==> src/rtl/dds_sweep_ctrl_pkg.sv <==
// Shared definitions for the DDS sweep controller and its command-path peers.
// Holds default widths and the sweep state encoding.
package dds_sweep_ctrl_pkg;

    localparam int W_DEF       = 40;
    localparam int DWELL_W_DEF = 24;

    typedef enum logic [2:0] {
        ST_IDLE  = 3'd0,
        ST_LOAD  = 3'd1,
        ST_DWELL = 3'd2,
        ST_STEP  = 3'd3,
        ST_DONE  = 3'd4
    } state_t;

endpackage

==> src/rtl/dds_sweep_ctrl_dwell_timer.sv <==
// Dwell counter: loads to 1, counts up, flags when the programmed dwell is reached.
// A programmed dwell of 0 behaves as a dwell of 1.
module dds_sweep_ctrl_dwell_timer
    import dds_sweep_ctrl_pkg::*;
#(
    parameter int DWELL_W = DWELL_W_DEF
) (
    input  logic               i_clk,
    input  logic               i_rst,
    input  logic               i_load,
    input  logic               i_count,
    input  logic [DWELL_W-1:0] i_dwell,
    output logic               o_expire
);

    logic [DWELL_W-1:0] r_cnt;
    logic [DWELL_W-1:0] w_limit;

    assign w_limit  = (i_dwell == '0) ? DWELL_W'(1) : i_dwell;
    assign o_expire = (r_cnt == w_limit);

    always_ff @(posedge i_clk) begin
        if (i_rst) begin
            r_cnt <= '0;
        end else if (i_load) begin
            r_cnt <= DWELL_W'(1);
        end else if (i_count && !o_expire) begin
            r_cnt <= r_cnt + DWELL_W'(1);
        end
    end

endmodule

==> src/rtl/dds_sweep_ctrl.sv <==
// Frequency-sweep sequencer and owner arbiter for the DDS tuning word.
// Idle passes the manual command path through; a sweep owns the DDS until done/abort.
module dds_sweep_ctrl
    import dds_sweep_ctrl_pkg::*;
#(
    parameter int W       = W_DEF,
    parameter int DWELL_W = DWELL_W_DEF
) (
    input  logic               i_clk,
    input  logic               i_rst,
    input  logic [W-1:0]       i_man_m,
    input  logic               i_man_set,
    input  logic               i_man_en,
    input  logic [W-1:0]       i_start_word,
    input  logic [W-1:0]       i_stop_word,
    input  logic [W-1:0]       i_step_word,
    input  logic [DWELL_W-1:0] i_dwell,
    input  logic               i_repeat,
    input  logic               i_go,
    input  logic               i_abort,
    output logic [W-1:0]       o_m,
    output logic               o_set,
    output logic               o_en,
    output logic               o_busy,
    output logic               o_done,
    output logic               o_aborted,
    output logic               o_cfg_err,
    output logic               o_man_blocked
);

    state_t             r_state;
    logic [W-1:0]       r_acc;
    logic [W-1:0]       r_start;
    logic [W-1:0]       r_stop;
    logic [W-1:0]       r_step;
    logic [DWELL_W-1:0] r_dwell;
    logic               r_rep;
    logic [W-1:0]       r_m;
    logic               r_set;
    logic               r_en;
    logic               r_busy;
    logic               r_done;
    logic               r_aborted;
    logic               r_cfg_err;
    logic               r_man_blocked;

    state_t             w_state_nxt;
    logic [W-1:0]       w_acc_nxt;
    logic [W-1:0]       w_m_nxt;
    logic               w_set_nxt;
    logic               w_en_nxt;
    logic               w_busy_nxt;
    logic               w_done_nxt;
    logic               w_aborted_nxt;
    logic               w_cfg_err_nxt;
    logic               w_blk_nxt;
    logic               w_snap;
    logic               w_tmr_load;
    logic               w_tmr_count;
    logic               w_expire;
    logic               w_cfg_ok;
    logic [W:0]         w_sum;
    logic               w_over;

    assign w_cfg_ok = (i_step_word != '0) && (i_start_word <= i_stop_word);
    // Extra carry bit keeps the tuning word from ever wrapping past stop.
    assign w_sum    = {1'b0, r_acc} + {1'b0, r_step};
    assign w_over   = w_sum[W] || (w_sum[W-1:0] > r_stop);

    dds_sweep_ctrl_dwell_timer #(
        .DWELL_W (DWELL_W)
    ) u_timer (
        .i_clk    (i_clk),
        .i_rst    (i_rst),
        .i_load   (w_tmr_load),
        .i_count  (w_tmr_count),
        .i_dwell  (r_dwell),
        .o_expire (w_expire)
    );

    always_comb begin
        w_state_nxt   = r_state;
        w_acc_nxt     = r_acc;
        w_m_nxt       = r_m;
        w_set_nxt     = 1'b0;
        w_en_nxt      = r_en;
        w_busy_nxt    = r_busy;
        w_done_nxt    = 1'b0;
        w_aborted_nxt = 1'b0;
        w_cfg_err_nxt = 1'b0;
        w_blk_nxt     = 1'b0;
        w_snap        = 1'b0;
        w_tmr_load    = 1'b0;
        w_tmr_count   = 1'b0;

        if (r_state == ST_IDLE) begin
            w_m_nxt    = i_man_m;
            w_set_nxt  = i_man_set;
            w_en_nxt   = i_man_en;
            w_busy_nxt = 1'b0;
            if (i_go && !i_abort) begin
                if (w_cfg_ok) begin
                    w_snap      = 1'b1;
                    w_state_nxt = ST_LOAD;
                end else begin
                    w_cfg_err_nxt = 1'b1;
                end
            end
        end else begin
            w_en_nxt  = 1'b1;
            w_blk_nxt = i_man_set;
            if (i_abort) begin
                w_state_nxt   = ST_IDLE;
                w_busy_nxt    = 1'b0;
                w_aborted_nxt = 1'b1;
            end else begin
                unique case (r_state)
                    ST_LOAD: begin
                        w_acc_nxt   = r_start;
                        w_m_nxt     = r_start;
                        w_set_nxt   = 1'b1;
                        w_busy_nxt  = 1'b1;
                        w_tmr_load  = 1'b1;
                        w_state_nxt = ST_DWELL;
                    end
                    ST_DWELL: begin
                        w_tmr_count = 1'b1;
                        if (w_expire) begin
                            w_state_nxt = ST_STEP;
                        end
                    end
                    ST_STEP: begin
                        if (!w_over) begin
                            w_acc_nxt   = w_sum[W-1:0];
                            w_m_nxt     = w_sum[W-1:0];
                            w_set_nxt   = 1'b1;
                            w_tmr_load  = 1'b1;
                            w_state_nxt = ST_DWELL;
                        end else if (r_rep) begin
                            // Reload in place so the restart keeps the point spacing.
                            w_acc_nxt   = r_start;
                            w_m_nxt     = r_start;
                            w_set_nxt   = 1'b1;
                            w_tmr_load  = 1'b1;
                            w_state_nxt = ST_DWELL;
                        end else begin
                            w_state_nxt = ST_DONE;
                        end
                    end
                    ST_DONE: begin
                        w_done_nxt  = 1'b1;
                        w_busy_nxt  = 1'b0;
                        w_state_nxt = ST_IDLE;
                    end
                    default: begin
                        w_state_nxt = ST_IDLE;
                    end
                endcase
            end
        end
    end

    always_ff @(posedge i_clk) begin
        if (i_rst) begin
            r_state       <= ST_IDLE;
            r_acc         <= '0;
            r_start       <= '0;
            r_stop        <= '0;
            r_step        <= '0;
            r_dwell       <= '0;
            r_rep         <= 1'b0;
            r_m           <= '0;
            r_set         <= 1'b0;
            r_en          <= 1'b0;
            r_busy        <= 1'b0;
            r_done        <= 1'b0;
            r_aborted     <= 1'b0;
            r_cfg_err     <= 1'b0;
            r_man_blocked <= 1'b0;
        end else begin
            r_state       <= w_state_nxt;
            r_acc         <= w_acc_nxt;
            r_m           <= w_m_nxt;
            r_set         <= w_set_nxt;
            r_en          <= w_en_nxt;
            r_busy        <= w_busy_nxt;
            r_done        <= w_done_nxt;
            r_aborted     <= w_aborted_nxt;
            r_cfg_err     <= w_cfg_err_nxt;
            r_man_blocked <= w_blk_nxt;
            if (w_snap) begin
                r_start <= i_start_word;
                r_stop  <= i_stop_word;
                r_step  <= i_step_word;
                r_dwell <= i_dwell;
                r_rep   <= i_repeat;
            end
        end
    end

    assign o_m           = r_m;
    assign o_set         = r_set;
    assign o_en          = r_en;
    assign o_busy        = r_busy;
    assign o_done        = r_done;
    assign o_aborted     = r_aborted;
    assign o_cfg_err     = r_cfg_err;
    assign o_man_blocked = r_man_blocked;

endmodule

==> config.mk <==
export PLATFORM = ihp-sg13g2
export DESIGN_NAME = dds_sweep_ctrl
export DESIGN_NICKNAME = d
export VERILOG_FILES = /design/src/rtl/dds_sweep_ctrl_pkg.sv /design/src/rtl/dds_sweep_ctrl_dwell_timer.sv /design/src/rtl/dds_sweep_ctrl.sv
export SDC_FILE = /design/constraint.sdc
export NUM_CORES = 1
export LEC_CHECK = 0
export BUFFER_PORTS_ARGS = -buffer_cell sg13g2_buf_1
export CAP_MARGIN = 15
export CORE_ASPECT_RATIO = 1.4
export CORE_MARGIN = 20
export CORE_UTILIZATION = 60
export CTS_CLUSTER_DIAMETER = 60
export DETAILED_ROUTE_END_ITERATION = 16
export GPL_TIMING_DRIVEN = 1
export PLACE_DENSITY = 0.83
export SYNTH_ARGS = -nofsm -noshare
export SYNTH_HDL_FRONTEND = slang
export SYNTH_HIERARCHICAL = 1
export SYNTH_SLANG_ARGS = --single-unit
==> constraint.sdc <==
create_clock -name i_clk -period 4.6 [get_ports i_clk]
set_input_delay 0.69 -clock i_clk [delete_from_list [all_inputs] [get_ports i_clk]]
set_output_delay 0.69 -clock i_clk [all_outputs]
set_load 0.02 [all_outputs]
==> ihp-sg13g2_excerpts/config.mk <==
# From ihp-sg13g2/config.mk (excerpt)
# A value set with ?= is a default, which the design's own settings replace.
export DONT_USE_CELLS += \
sg13g2_lgcp_1 \
sg13g2_sighold \
sg13g2_slgcp_1 \
sg13g2_dfrbp_2
export CORE_MARGIN ?= 17.5
export PLACE_DENSITY ?= 0.65
export MIN_ROUTING_LAYER    ?= Metal2
export MAX_ROUTING_LAYER    ?= Metal5
==> ihp-sg13g2_excerpts/tech.lef <==
# From ihp-sg13g2/lef/sg13g2_tech.lef (excerpt)
LAYER Metal2
  TYPE ROUTING ;
  DIRECTION VERTICAL ;
  PITCH 0.48 ;
  WIDTH 0.20 ;
END Metal2
LAYER Metal3
  TYPE ROUTING ;
  DIRECTION HORIZONTAL ;
  PITCH 0.42 ;
  WIDTH 0.20 ;
END Metal3
LAYER Metal4
  TYPE ROUTING ;
  DIRECTION VERTICAL ;
  PITCH 0.48 ;
  WIDTH 0.20 ;
END Metal4
LAYER Metal5
  TYPE ROUTING ;
  DIRECTION HORIZONTAL ;
  PITCH 0.42 ;
  WIDTH 0.20 ;
END Metal5
# From ihp-sg13g2/lef/sg13g2_stdcell.lef (excerpt)
SITE CoreSite
  CLASS CORE ;
  SIZE 0.48 BY 3.78 ;
END CoreSite
==> ihp-sg13g2_excerpts/setRC.tcl <==
# From ihp-sg13g2/setRC.tcl (excerpt)
# Resistance in kohm and capacitance in pF, per um of wire. Final timing uses extracted values instead.
set_layer_rc -layer Metal2 -resistance 2.53519E-03 -capacitance 1.69121E-04
set_layer_rc -layer Metal3 -resistance 1.54329E-03 -capacitance 1.82832E-04
set_layer_rc -layer Metal4 -resistance 6.31424E-04 -capacitance 1.66454E-04
set_layer_rc -layer Metal5 -resistance 6.84051E-04 -capacitance 8.57431E-05
set_wire_rc -signal -resistance 2.07259E-03 -capacitance 1.73072E-04
set_wire_rc -clock -resistance 2.48603E-03 -capacitance 1.44812E-04
==> ihp-sg13g2_excerpts/cells.lib <==
/* Parts of the Liberty data used for synthesis and timing (excerpt, values as in the source).
   Cells: for some kinds of gate, the type with the most instances after synthesis of the first run.
   Some cells of the worst setup path after layout of the first run are included. Some of that
   path's arcs have their delay table, in full. Where several tables fit an arc's edges, the slowest
   sets its delay; tables that set no delay on this path are left out. Everything else is left out.
   */
/* ihp-sg13g2/lib/sg13g2_stdcell_typ_1p20V_25C.lib */
library (sg13g2_stdcell_typ_1p20V_25C) {
  delay_model : table_lookup;
  capacitive_load_unit (1,pf);
  leakage_power_unit : "1pW";
  time_unit : "1ns";
  voltage_unit : "1V";
  nom_temperature : 25;
  nom_voltage : 1.2;
  operating_conditions (sg13g2_stdcell_typ_1p20V_25C) {
    process : 1;
    temperature : 25;
    voltage : 1.2;
  }
  lu_table_template (TIMING_DELAY_7x7ds1) {
    variable_1 : input_net_transition;
    variable_2 : total_output_net_capacitance;
  }
  cell (sg13g2_a21oi_1) {
    area : 9.072;
    cell_leakage_power : 114.477;
    pin (Y) {
      direction : "output";
      function : "!((A1*A2)+B1)";
      max_capacitance : 0.3;
    }
    pin (A1) {
      direction : "input";
      capacitance : 0.00301392;
    }
    pin (A2) {
      direction : "input";
      capacitance : 0.00304949;
    }
    pin (B1) {
      direction : "input";
      capacitance : 0.00287829;
    }
  }
  cell (sg13g2_a221oi_1) {
    area : 14.5152;
    pin (Y) {
      direction : "output";
      function : "!((A1*A2)+(B1*B2)+C1)";
      max_capacitance : 0.3;
      timing () {
        related_pin : "C1";
        timing_sense : negative_unate;
        timing_type : combinational;
        when : "(!A1 * !A2 * B1 * !B2)";
        cell_rise (TIMING_DELAY_7x7ds1) {
          index_1 ("0.0186, 0.0966, 0.174, 0.3294, 0.6408, 1.263, 2.5074");
          index_2 ("0.001, 0.0234, 0.039, 0.0648, 0.108, 0.18, 0.3");
          values ( \
            "0.0608354, 0.227885, 0.341697, 0.529318, 0.843513, 1.36626, 2.23792", \
            "0.0892334, 0.26018, 0.37449, 0.563122, 0.87719, 1.40026, 2.27207", \
            "0.109292, 0.292247, 0.406441, 0.594483, 0.909389, 1.43285, 2.30499", \
            "0.137198, 0.353747, 0.473468, 0.66322, 0.977477, 1.50082, 2.3732", \
            "0.175883, 0.451569, 0.591102, 0.796462, 1.11776, 1.64131, 2.51338", \
            "0.228116, 0.588272, 0.763505, 1.01112, 1.37087, 1.91693, 2.78838", \
            "0.29925, 0.771963, 1.00366, 1.3207, 1.76815, 2.39893, 3.33436" \
          );
        }
      }
    }
    pin (A1) {
      direction : "input";
      capacitance : 0.00296655;
    }
    pin (A2) {
      direction : "input";
      capacitance : 0.00300247;
    }
    pin (B1) {
      direction : "input";
      capacitance : 0.00292453;
    }
    pin (B2) {
      direction : "input";
      capacitance : 0.00302059;
    }
    pin (C1) {
      direction : "input";
      capacitance : 0.0028559;
    }
  }
  cell (sg13g2_dfrbpq_1) {
    area : 48.9888;
    cell_leakage_power : 510.516;
    pin (Q) {
      direction : "output";
      function : "IQ";
      max_capacitance : 0.3;
    }
    pin (CLK) {
      direction : "input";
      capacitance : 0.00276968;
    }
    pin (D) {
      direction : "input";
      capacitance : 0.00141962;
    }
    pin (RESET_B) {
      direction : "input";
      capacitance : 0.00508666;
    }
    ff (IQ,IQN) {
      clear : "RESET_B'";
      clocked_on : "CLK";
      next_state : "D";
    }
  }
  cell (sg13g2_nand2_1) {
    area : 7.2576;
    cell_leakage_power : 81.2456;
    pin (Y) {
      direction : "output";
      function : "!(A*B)";
      max_capacitance : 0.3;
    }
    pin (A) {
      direction : "input";
      capacitance : 0.00288593;
    }
    pin (B) {
      direction : "input";
      capacitance : 0.00297812;
    }
  }
  cell (sg13g2_o21ai_1) {
    area : 9.072;
    cell_leakage_power : 126.64;
    pin (Y) {
      direction : "output";
      function : "!((A1+A2)*B1)";
      max_capacitance : 0.3;
      timing () {
        related_pin : "A2";
        timing_sense : negative_unate;
        timing_type : combinational;
        cell_fall (TIMING_DELAY_7x7ds1) {
          index_1 ("0.0186, 0.0966, 0.174, 0.3294, 0.6408, 1.263, 2.5074");
          index_2 ("0.001, 0.0234, 0.039, 0.0648, 0.108, 0.18, 0.3");
          values ( \
            "0.0393224, 0.133673, 0.19786, 0.304057, 0.481726, 0.777599, 1.27088", \
            "0.0625656, 0.168741, 0.233757, 0.340186, 0.518086, 0.81456, 1.30742", \
            "0.0752713, 0.197652, 0.26575, 0.373535, 0.551716, 0.848064, 1.34173", \
            "0.0903018, 0.244209, 0.320506, 0.435625, 0.617644, 0.914489, 1.40805", \
            "0.105905, 0.314431, 0.408094, 0.540585, 0.739224, 1.04678, 1.54334", \
            "0.119384, 0.412472, 0.536391, 0.703169, 0.938571, 1.28172, 1.80436", \
            "0.127418, 0.532428, 0.707497, 0.935265, 1.23622, 1.65535, 2.25106" \
          );
        }
      }
    }
    pin (A1) {
      direction : "input";
      capacitance : 0.00337155;
    }
    pin (A2) {
      direction : "input";
      capacitance : 0.0033406;
    }
    pin (B1) {
      direction : "input";
      capacitance : 0.00320963;
    }
  }
}
# The excerpt's cells in the synthesized netlist of the first run
[synth_cell_usage]
columns = ["cell", "count", "total_area_um2"]
rows = [
  ["a21oi_1", 265, 2404.1],
  ["dfrbpq_1", 259, 12688.1],
  ["nand2_1", 253, 1836.2],
  ["o21ai_1", 228, 2068.4],
  ["a221oi_1", 38, 551.6],
  ["types not in the excerpt (34)", 1372, 14087.8],
  ["total", 2415, 33636.1],
]

# Cell delays on the worst setup path of the routed design of the first run
# Loads are pin plus wire capacitance. Wire resistance can move a delay away from a plain table lookup.
[layout_path_start]
path_kind = "register to register"
launch_clk_at_ns = 0.3097
[layout_arcs]
columns = ["cell", "pins", "edges", "input_wire_delay_ns", "in_slew_ns", "fanout", "load_pF", "arc_delay_ns", "t_out_ns"]
rows = [
  ["dfrbpq_1", "CLK to Q", "rise to rise", 0.0000, 0.0254, 6, 0.0276, 0.2361, 0.5458],
  ["a22oi_1", "A2 to Y", "rise to fall", 0.0003, 0.1176, 3, 0.0130, 0.1406, 0.6867],
  ["o21ai_1", "A2 to Y", "fall to rise", 0.0002, 0.1039, 8, 0.0298, 0.2994, 0.9863],
  ["nand4_1", "B to Y", "rise to fall", 0.0003, 0.3173, 5, 0.0231, 0.3589, 1.3455],
  ["a21o_1", "A1 to X", "fall to fall", 0.0004, 0.3018, 2, 0.0114, 0.1980, 1.5440],
  ["a221oi_1", "B1 to Y", "fall to rise", 0.0001, 0.0550, 5, 0.0324, 0.3887, 1.9327],
  ["nor2_1", "B to Y", "rise to fall", 0.0010, 0.4536, 3, 0.0172, 0.1917, 2.1253],
  ["o21ai_1", "A1 to Y", "fall to rise", 0.0001, 0.1517, 1, 0.0067, 0.1510, 2.2764],
  ["xnor2_1", "B to Y", "rise to rise", 0.0001, 0.1090, 4, 0.0167, 0.1787, 2.4552],
  ["o21ai_1", "A2 to Y", "rise to fall", 0.0002, 0.1822, 1, 0.0044, 0.0948, 2.5502],
  ["a221oi_1", "C1 to Y", "fall to rise", 0.0000, 0.0555, 1, 0.0066, 0.1168, 2.6670],
  ["o21ai_1", "A2 to Y", "rise to fall", 0.0001, 0.1498, 3, 0.0128, 0.1332, 2.8002],
  ["a221oi_1", "B1 to Y", "fall to rise", 0.0002, 0.1025, 3, 0.0197, 0.2939, 3.0943],
  ["a221oi_1", "B2 to Y", "rise to fall", 0.0003, 0.3012, 4, 0.0184, 0.2284, 3.3231],
  ["o21ai_1", "A1 to Y", "fall to rise", 0.0003, 0.1843, 6, 0.0454, 0.4391, 3.7625],
  ["buf_2", "A to X", "rise to rise", 0.0004, 0.4664, 7, 0.0436, 0.2485, 4.0114],
  ["buf_1", "A to X", "rise to rise", 0.0019, 0.1071, 8, 0.0463, 0.2155, 4.2288],
  ["o21ai_1", "A2 to Y", "rise to fall", 0.0014, 0.1936, 1, 0.0056, 0.1030, 4.3332],
]
[layout_capture]
arrival_ns = 4.3332
t_required_ns = 4.7830
setup_slack_ns = 0.4498

==> results.json, run 1 <==
{
  "status": "finished, final reports clean",
  "grt_pass1_vias": 17400,
  "rr_worst_depth": 17,
  "place.gp.congestion": 0.563,
  "cts_setup_buffers": 0,
  "netlist_instances": 2415,
  "p_leak_nw": 1250,
  "die_area_sq_mm": 0.0769,
  "synthMuxAreaShare_pct": 0.485,
  "critPathMaxFanout": 8,
  "max_freq_mhz": 241,
  "drc_errors": 0,
  "final_nets": 3039,
  "crit_path_start": "r_acc[0]$_SDFFE_PP0P_",
  "n_fill_cell": 2763,
  "peakVddDrop_mv": 5.62,
  "core_area_sq_mm": 0.0551,
  "cpMaxStageDelayCell": "o21ai_1",
  "drtAntennaViolNets": 0,
  "final_area_sq_mm": 0.0379,
  "crit_type": "flop to flop",
  "first_pass_iters": 5,
  "drive_gt1_share_pct": 3.22,
  "ys_ff_latch": 259,
  "rsz0062_at_grt": "false",
  "setup_viol": 0,
  "rr_startpoint": "r_acc[0]$_SDFFE_PP0P_",
  "yosysUniqueCellTypes": 39,
  "cts_tree": "built",
  "avgSynthCellArea_sq_um": 13.9,
  "fin_hold_ws_ns": 0.305,
  "via_per_inst": 6.51,
  "cts_buffer_depth": 3,
  "finalClockSkew_ns": 0.00755,
  "dp_slack_ns": 0.596,
  "worstPathCellList": "a22oi_1, o21ai_1, nand4_1, a21o_1, a221oi_1, nor2_1, o21ai_1, xnor2_1, o21ai_1, a221oi_1, o21ai_1, a221oi_1, a221oi_1, o21ai_1, buf_2, buf_1, o21ai_1",
  "cts_root_buf": "buf_8",
  "reg2reg_slack_ns": 0.45,
  "yosysTopAreaCell": "dfrbpq_1",
  "port_buffers": 237,
  "drv_fanout": 0,
  "clock-sinks": 259,
  "ys_seq_area_share_pct": 37.7,
  "netlist.area_leader.share_pct": 37.7,
  "drtIter0Drc": 1627,
  "ios": 238,
  "required_ns": 4.78,
  "hold_viol_final": 0,
  "fin_util_pct": 68.8,
  "maxCapViolCount": 0,
  "power_density_mw_per_mm2": 162,
  "post_drt_wl_per_cell_um": 28.3,
  "chipHeight_um": 320,
  "worstSkewPairLatency_ns": 0.31,
  "cp-endpoint": "r_acc[25]$_SDFFE_PP0P_",
  "cts_resized": 0,
  "rows": 73,
  "hold_buffers": 0,
  "slew_headroom_pct": 69.2,
  "place_hpwl_mm": 67.5,
  "synthSimpleGateAreaFrac_pct": 25.8,
  "antenna_found_initial": 0,
  "finalSetupTns_ns": 0,
  "path_clk_slew_ns": 0.03,
  "die_w_um": 240,
  "syn_area_sq_mm": 0.0336,
  "setup_ws_ns": 0.450,
  "via_count": 18600,
  "critPathLaunchType": "flop",
  "synth-xor-area-share_pct": 6.34,
  "start_util_pct": 61.1,
  "cpPeakStageDelay_ns": 0.44,
  "track_usage_pct": 13.5,
  "maxSlewViolCount": 0,
  "n_tap_cell": 0,
  "antenna_cells": 0,
  "grt_remaining_overflow": 0,
  "ys_top_cells_by_area": "dfrbpq_1, a21oi_1, o21ai_1",
  "cpMostUsedCell": "o21ai_1",
  "ctsHtreeMaxLevel": 3,
  "finalCritPeriodShare_pct": 90.2,
  "ys_warn_count": 4,
  "timing.rr.end": "r_acc[25]$_SDFFE_PP0P_",
  "hold_path.class": "flop to flop",
  "synth_top_flop_cell": "dfrbpq_1",
  "cts_buffers": 46,
  "synth_compound_area_share_pct": 19.6,
  "worstSetupEndpointType": "flop",
  "drt_wl_total_mm": 80.9,
  "worst_pin_slew_ns": 0.772,
  "worstPathArrival_ns": 4.33,
  "synth_comb_area_leader": "simple AND/OR/NAND/NOR gates",
  "fin_crit_ns": 4.15,
  "grt_pass1_wl_mm": 122,
  "grt_max_degree": 9,
  "syn2layout_area_growth_pct": 12.7,
  "place_area_sq_mm": 0.0356
}
-- state kept, by name (all words and copies together), names as in the netlist, 3 cells and up --
name / cells
r_acc: 40
o_m: 40
r_start: 40
r_step: 40
r_dwell: 24
u_timer/r_cnt: 24
r_state: 3
r_stop: 40
-- routing by layer --
layer   global-route usage, %  part of all wire [%]  vias to the layer above  wire [um]
Metal5                      0                 0.085                        -         69
Metal4                   1.44                    11                       11       8810
Metal2                   36.4                    51                     8467      41000
Metal1                      -                     -                     9043          -
Metal3                   18.2                    38                     1106      31000
-- cell families after synthesis --
family,count (synthesis)
AO/OA/AOI/OAI,665
XOR/XNOR,147
buffers and inverters,377
flip-flops,259
multiplexers,9
other,2
AND/OR/NAND/NOR,956
-- cell usage in the layout, fill, tap and decap left out, drive strengths merged, types with 75 or more instances in the layout --
cell / instances
nor2: 113
a21oi: 272
o21ai: 228
tiehi: 259
nand2: 253
dfrbpq: 259
nand2b: 190
inv: 122
xnor2: 84
a22oi: 75
buf: 444
-- through the flow --
| stage | total power [mW] | std cells |
|---|---|---|
| after floorplan | 3.71 | 2672 |
| after global placement | 3.84 | 2800 |
| after detailed placement | 3.86 | 2800 |
| after CTS | 6.13 | 2861 |
| after global routing | 6.29 | 2861 |
| final | 6.14 | 2861 |
-- critical path, delay by kind of cell (launching register included) --
| family | cells | cell delay, ns |
|---|---|---|
| buffers and inverters | 2 | 0.47 |
| xor gates and xnor gates | 1 | 0.18 |
| AOI/OAI and AO/OA | 12 | 2.58 |
| DFF | 1 | 0.24 |
| and+or+nand+nor | 2 | 0.55 |
-- final cells by class --
class	count	area [sq um]	area share [%]
clock buffer	54	2230	5.89
clock inverter	7	49.0	0.129
inverter	115	628	1.66
multi-input combinational	1777	17600	46.4
sequential	259	12700	33.5
tie	259	1880	4.96
timing repair buffer	390	2860	7.53
-- cells in the mapped netlist (45+ instances only) --
| library cell | number |
|---|---|
| a21o_1 | 51 |
| buf_1 | 159 |
| nand2b_1 | 190 |
| nor3_1 | 67 |
| xor2_1 | 63 |
| o21ai_1 | 228 |
| inv_1 | 114 |
| nand3_1 | 57 |
| a22oi_1 | 75 |
| xnor2_1 | 84 |
| dfrbpq_1 | 259 |
| nand2_1 | 253 |
| nor2_1 | 109 |
| buf_2 | 48 |
| and2_1 | 45 |
| a21oi_1 | 265 |
-- power breakdown --
part | switching, mW | total [mW] | internal (mW)
logic | 0.407 | 0.649 | 0.242
clock network | 0.734 | 2.28 | 1.55
registers | 0.0521 | 3.20 | 3.15
-- worst min-delay path by stage --
stage                                  start                        to  cells past startpoint  slack, ns
floorplan           r_start[14]$_SDFFE_PP0P_  r_start[14]$_SDFFE_PP0P_                      2       0.28
global placement     r_start[2]$_SDFFE_PP0P_   r_start[2]$_SDFFE_PP0P_                      2       0.29
CTS                  r_start[2]$_SDFFE_PP0P_   r_start[2]$_SDFFE_PP0P_                      2       0.31
detailed placement   r_start[2]$_SDFFE_PP0P_   r_start[2]$_SDFFE_PP0P_                      2       0.30
global route         r_start[2]$_SDFFE_PP0P_   r_start[2]$_SDFFE_PP0P_                      2       0.32
finish              r_start[19]$_SDFFE_PP0P_  r_start[19]$_SDFFE_PP0P_                      2       0.30
(Power assumes the default switching activity.)
==> run 2, diff against run 1 <==
CORE_UTILIZATION = 40   (was 60)
PLACE_DENSITY = unset   (was 0.83)
==> results.json, run 2 (synthesis results as in run 1) <==
{
  "status": "finished, final reports clean",
  "rr_worst_depth": 18,
  "p_leak_nw": 2970,
  "finalSetupTns_ns": 0,
  "power_density_mw_per_mm2": 167,
  "finalClockSkew_ns": 0.00772,
  "syn2layout_area_growth_pct": 13.4,
  "post_drt_wl_per_cell_um": 29.5,
  "dr_wl_metal3_mm": 38.9,
  "cts_buffers": 47,
  "grt_max_degree": 9,
  "start_util_pct": 40.4,
  "finalCritPeriodShare_pct": 89.9,
  "worstSetupEndpointType": "flop",
  "place_hpwl_mm": 70.6,
  "min_from": "r_stop[13]$_SDFFE_PP0P_",
  "place.gp.congestion": 0.564,
  "worstPathArrival_ns": 4.28,
  "hold_buffers": 0,
  "n_fill_cell": 5144,
  "setup_viol": 0,
  "die_w_um": 285,
  "track_usage_pct": 9.98,
  "maxSlewViolCount": 0,
  "dr.max_layer_used": "Metal5",
  "cts_buffer_depth": 3,
  "cts_root_buf": "buf_16",
  "ctsHtreeMaxLevel": 3,
  "drive_gt1_share_pct": 3.43,
  "port_buffers": 237,
  "n_tap_cell": 0,
  "timing.rr.end": "u_timer/r_cnt[7]$_SDFFE_PP0P_",
  "drc_errors": 0,
  "grt_pass1_vias": 17600,
  "via_per_inst": 6.22,
  "worstSkewPairLatency_ns": 0.28,
  "worst_pin_slew_ns": 0.662,
  "chipHeight_um": 383,
  "multi_input_area_sq_mm": 0.0176,
  "path_clk_slew_ns": 0.02,
  "core_area_sq_mm": 0.0833,
  "fin_util_pct": 45.8,
  "final_nets": 3036,
  "max_freq_mhz": 242,
  "rows": 90,
  "drtAntennaViolNets": 0,
  "regArea_sq_mm": 0.0127,
  "slew_headroom_pct": 73.6,
  "required_ns": 4.74,
  "critPathLaunchType": "flop",
  "die_area_sq_mm": 0.109,
  "holdPathEnd": "r_stop[13]$_SDFFE_PP0P_",
  "clock-sinks": 259,
  "drtIter0Drc": 1268,
  "whs_path_depth": 2,
  "cts_tree": "built",
  "final_cell_mix": "buf_1, a21oi_1, dfrbpq_1, tiehi, nand2_1",
  "peakVddDrop_mv": 3.74,
  "antenna_found_initial": 0,
  "antenna_cells": 0,
  "hold_viol_final": 0,
  "maxCapViolCount": 0,
  "metal2_length_mm": 40.9,
  "reg2reg_slack_ns": 0.46,
  "hold_path.class": "flop to flop",
  "drv_fanout": 0,
  "via_count": 17800,
  "grt_pass1_wl_mm": 126,
  "crit_type": "flop to flop",
  "critPathMaxFanout": 8,
  "rsz0062_at_grt": "false",
  "final_common_cell": "buf_1",
  "fin_crit_ns": 4.14,
  "drt_wl_total_mm": 84.4,
  "ios": 238,
  "rr_startpoint": "r_acc[0]$_SDFFE_PP0P_",
  "grt_remaining_overflow": 0,
  "routed-wl-metal4_mm": 4.59,
  "first_pass_iters": 5,
  "total_power_mw": 6.37
}
run 2: changes by cell type in the layout (fill, tap and decap cells not counted), sizes merged:
cell,previous run,this run
inv,122,124
buf,444,441
run 2: metal layers:
| metal | track usage [%] | vias to the layer above |
|---|---|---|
| Metal1 | - | 9036 |
| Metal2 | 23.7 | 8118 |
| Metal3 | 16.4 | 639 |
| Metal4 | 0.617 | 8 |
| Metal5 | 0 | - |
run 2: critical path, cell delays in order (launching register included):
cell and delay (ns):
dfrbpq_1 0.22, a22oi_1 0.14, o21ai_1 0.31, nand4_1 0.25, a21o_1 0.19, a221oi_1 0.40
nor2_1 0.20, o21ai_1 0.15, xnor2_1 0.22, o21ai_1 0.10, a221oi_1 0.14, o21ai_1 0.14
a221oi_1 0.28, a221oi_1 0.23, nor2_1 0.37, or2_1 0.22, buf_1 0.19, buf_1 0.20
a21oi_1 0.06
run 2: report_power, final:
group | switching [mW] | internal, mW
registers | 0.0495 | 3.15
clock network | 0.786 | 1.73
logic | 0.413 | 0.240
run 2: timing repair:
action                                  in CTS  in global routing
hold endpoints to repair                     0                  0
setup buffers                                0                  1
endpoints found under the setup margin       0                  1
gates resized for setup                      0                  0
run 2: through the flow:
step / worst slack, ns / hold WS [ns] / instance area [sq um] / std cells
detailed placement: 0.397 / 0.294 / 35600 / 2795
floorplan: 1.66 / 0.281 / 35500 / 2672
finish: 0.463 / 0.301 / 38100 / 2860
global route: 0.00880 / 0.319 / 38100 / 2860
CTS: 0.404 / 0.302 / 38100 / 2859
global placement: 0.511 / 0.292 / 35600 / 2795
run 2: worst max-delay path by stage:
stage	from	to	slack, ns
final	r_acc[0]$_SDFFE_PP0P_	u_timer/r_cnt[7]$_SDFFE_PP0P_	0.46
after global routing	r_acc[0]$_SDFFE_PP0P_	u_timer/r_cnt[3]$_SDFFE_PP0P_	0.009
after CTS	r_acc[0]$_SDFFE_PP0P_	r_acc[23]$_SDFFE_PP0P_	0.40
after detailed placement	r_acc[0]$_SDFFE_PP0P_	r_acc[23]$_SDFFE_PP0P_	0.40
after global placement	r_acc[0]$_SDFFE_PP0P_	r_acc[24]$_SDFFE_PP0P_	0.51
after floorplan	r_step[0]$_SDFFE_PP0P_	u_timer/r_cnt[12]$_SDFFE_PP0P_	1.66
run 2: final cells by class:
cell class,instances,area share [%]
Inverter,115,1.65
Sequential cell,259,33.3
Multi-Input combinational cell,1777,46.1
Tie cell,259,4.93
Timing Repair Buffer,386,7.42
Clock inverter,9,0.162
Clock buffer,55,6.48
==> run 3, diff against run 2 <==
CORE_ASPECT_RATIO = unset   (was 1.4)
==> results.json, run 3 (synthesis results as in run 1) <==
{
  "fin_crit_ns": 4.21,
  "hold_path.class": "flop to flop",
  "cpMaxStageDelayCell": "a221oi_1",
  "drc_errors": 0,
  "start_util_pct": 40.5,
  "place.gp.congestion": 0.549,
  "crit_type": "flop to flop",
  "first_pass_iters": 5,
  "hold_buffers": 0,
  "cpPeakStageDelay_ns": 0.35,
  "worstSkewPairLatency_ns": 0.29,
  "finalClockSkew_ns": 0.0106,
  "maxCapViolCount": 0,
  "place_hpwl_mm": 69.9,
  "drtIter0Drc": 1160,
  "n_tap_cell": 0,
  "p_leak_nw": 2960,
  "peakVddDrop_mv": 9.62,
  "rsz0062_at_grt": "false",
  "path_clk_slew_ns": 0.02,
  "core_area_sq_mm": 0.0832,
  "drtAntennaViolNets": 0,
  "stdcell_count": 2881,
  "chipHeight_um": 330,
  "via_per_inst": 6.24,
  "worst_pin_slew_ns": 0.775,
  "cts_buffers": 51,
  "status": "finished, final reports clean",
  "hold_viol_final": 0,
  "drive_gt1_share_pct": 3.82,
  "rr_worst_depth": 18,
  "ios": 238,
  "n_fill_cell": 5026,
  "antenna_cells": 0,
  "post_drt_wl_per_cell_um": 29.3,
  "switching_share_pct": 19.4,
  "cts_setup_buffers": 0,
  "whs_path_depth": 2,
  "path_depth": 18,
  "final_nets": 3046,
  "die_w_um": 330,
  "worstPathArrival_ns": 4.35,
  "rows": 76,
  "cts_tree": "built",
  "power_density_mw_per_mm2": 176,
  "final_cell_mix": "buf_1, a21oi_1, dfrbpq_1, tiehi, nand2_1",
  "p_sw_mw": 1.32,
  "grt_remaining_overflow": 0,
  "cts_buffer_depth": 3,
  "worstPathCellList": "xnor2_1, nor4_2, o21ai_1, and2_1, a221oi_1, o21ai_1, and2_1, or3_1, nor4_2, nand3_1, o21ai_1, a221oi_1, a221oi_1, nor2_1, or2_1, buf_1, buf_1, a21oi_1",
  "syn2layout_area_growth_pct": 15.2,
  "port_buffers": 237,
  "critPathMaxFanout": 8,
  "grt_pass1_wl_mm": 126,
  "drv_fanout": 0,
  "finalSetupTns_ns": 0,
  "grt_max_degree": 9,
  "antenna_found_initial": 0,
  "track_usage_pct": 9.91,
  "p_comb_share_pct": 9.7,
  "placedCellCount": 2794,
  "cts_root_buf": "buf_16",
  "slew_headroom_pct": 69.1,
  "drt_wl_total_mm": 84.3,
  "die_area_sq_mm": 0.109,
  "cp_top_family": "compound AO/OA/AOI/OAI gates",
  "cp_num_buf_inv": 2,
  "cts_resized": 0,
  "ctsHtreeMaxLevel": 3,
  "seqPwrFrac_pct": 46.9,
  "internal_power_mw": 5.50,
  "maxSlewViolCount": 0,
  "required_ns": 4.74,
  "max_freq_mhz": 238,
  "grt_pass1_vias": 17600,
  "final_common_cell": "buf_1",
  "clock-sinks": 259,
  "setup_viol": 0,
  "critPathLaunchType": "flop",
  "pwr-share-clk_pct": 43.4,
  "via_count": 18000,
  "finalCritPeriodShare_pct": 91.5,
  "worstSetupEndpointType": "flop"
}
run 3: stage by stage:
stage	hold WS, ns	setup slack [ns]	cell area (sq um)	util (%)	power, mW
2_1_floorplan	0.281	1.66	35500	-	3.71
3_3_place_gp	0.296	0.314	35600	42.8	3.86
3_5_place_dp	0.298	0.249	35600	42.8	3.87
4_1_cts	0.309	0.224	38700	46.5	6.84
5_1_grt	0.325	0.0406	38800	46.6	7.02
6_report	0.308	0.392	38800	46.6	6.83
run 3: area by class of cell:
cell class	count	area, sq um	area share [%]
Timing Repair Buffer	392	2900	7.47
Clock buffer	68	3020	7.79
Multi-Input combinational cell	1777	17600	45.3
Inverter	115	628	1.62
Sequential cell	259	12700	32.7
Tie cell	259	1880	4.85
Clock inverter	11	76.2	0.197
run 3: path summary, 6_finish.rpt:
| kind | slack (ns) | from | endpoint |
|---|---|---|---|
| min reg2reg | 0.31 | r_start[4]$_SDFFE_PP0P_ | r_start[4]$_SDFFE_PP0P_ |
| max | 0.39 | r_step[15]$_SDFFE_PP0P_ | u_timer/r_cnt[20]$_SDFFE_PP0P_ |
| max reg2reg | 0.39 | r_step[15]$_SDFFE_PP0P_ | u_timer/r_cnt[20]$_SDFFE_PP0P_ |
| min | 0.31 | r_start[4]$_SDFFE_PP0P_ | r_start[4]$_SDFFE_PP0P_ |
run 3: power by group through the flow:
stage / Sequential [mW] / Combinational [mW] / Clock [mW]
after global routing: 3.21 / 0.729 / 3.08
after global placement: 3.22 / 0.635 / 0
final: 3.20 / 0.661 / 2.96
after floorplan: 3.21 / 0.503 / 0
after detailed placement: 3.22 / 0.647 / 0
after CTS: 3.20 / 0.650 / 2.99
run 3: per-layer routing:
metal   part of all wire [%]  routed length, um  GRT usage, %  vias up
Metal5                  0.12                 97        0.0126        -
Metal4                   5.7               4820         0.400       16
Metal3                    43              36500          15.5      664
Metal2                    51              42900          24.7     8236
Metal1                     -                  -             -     9071
run 3: tightest hold or removal path, cell delays in order, from the launching register on:
cell and delay [ns]:
dfrbpq_1 0.17, nand2b_1 0.04, a21oi_1 0.06
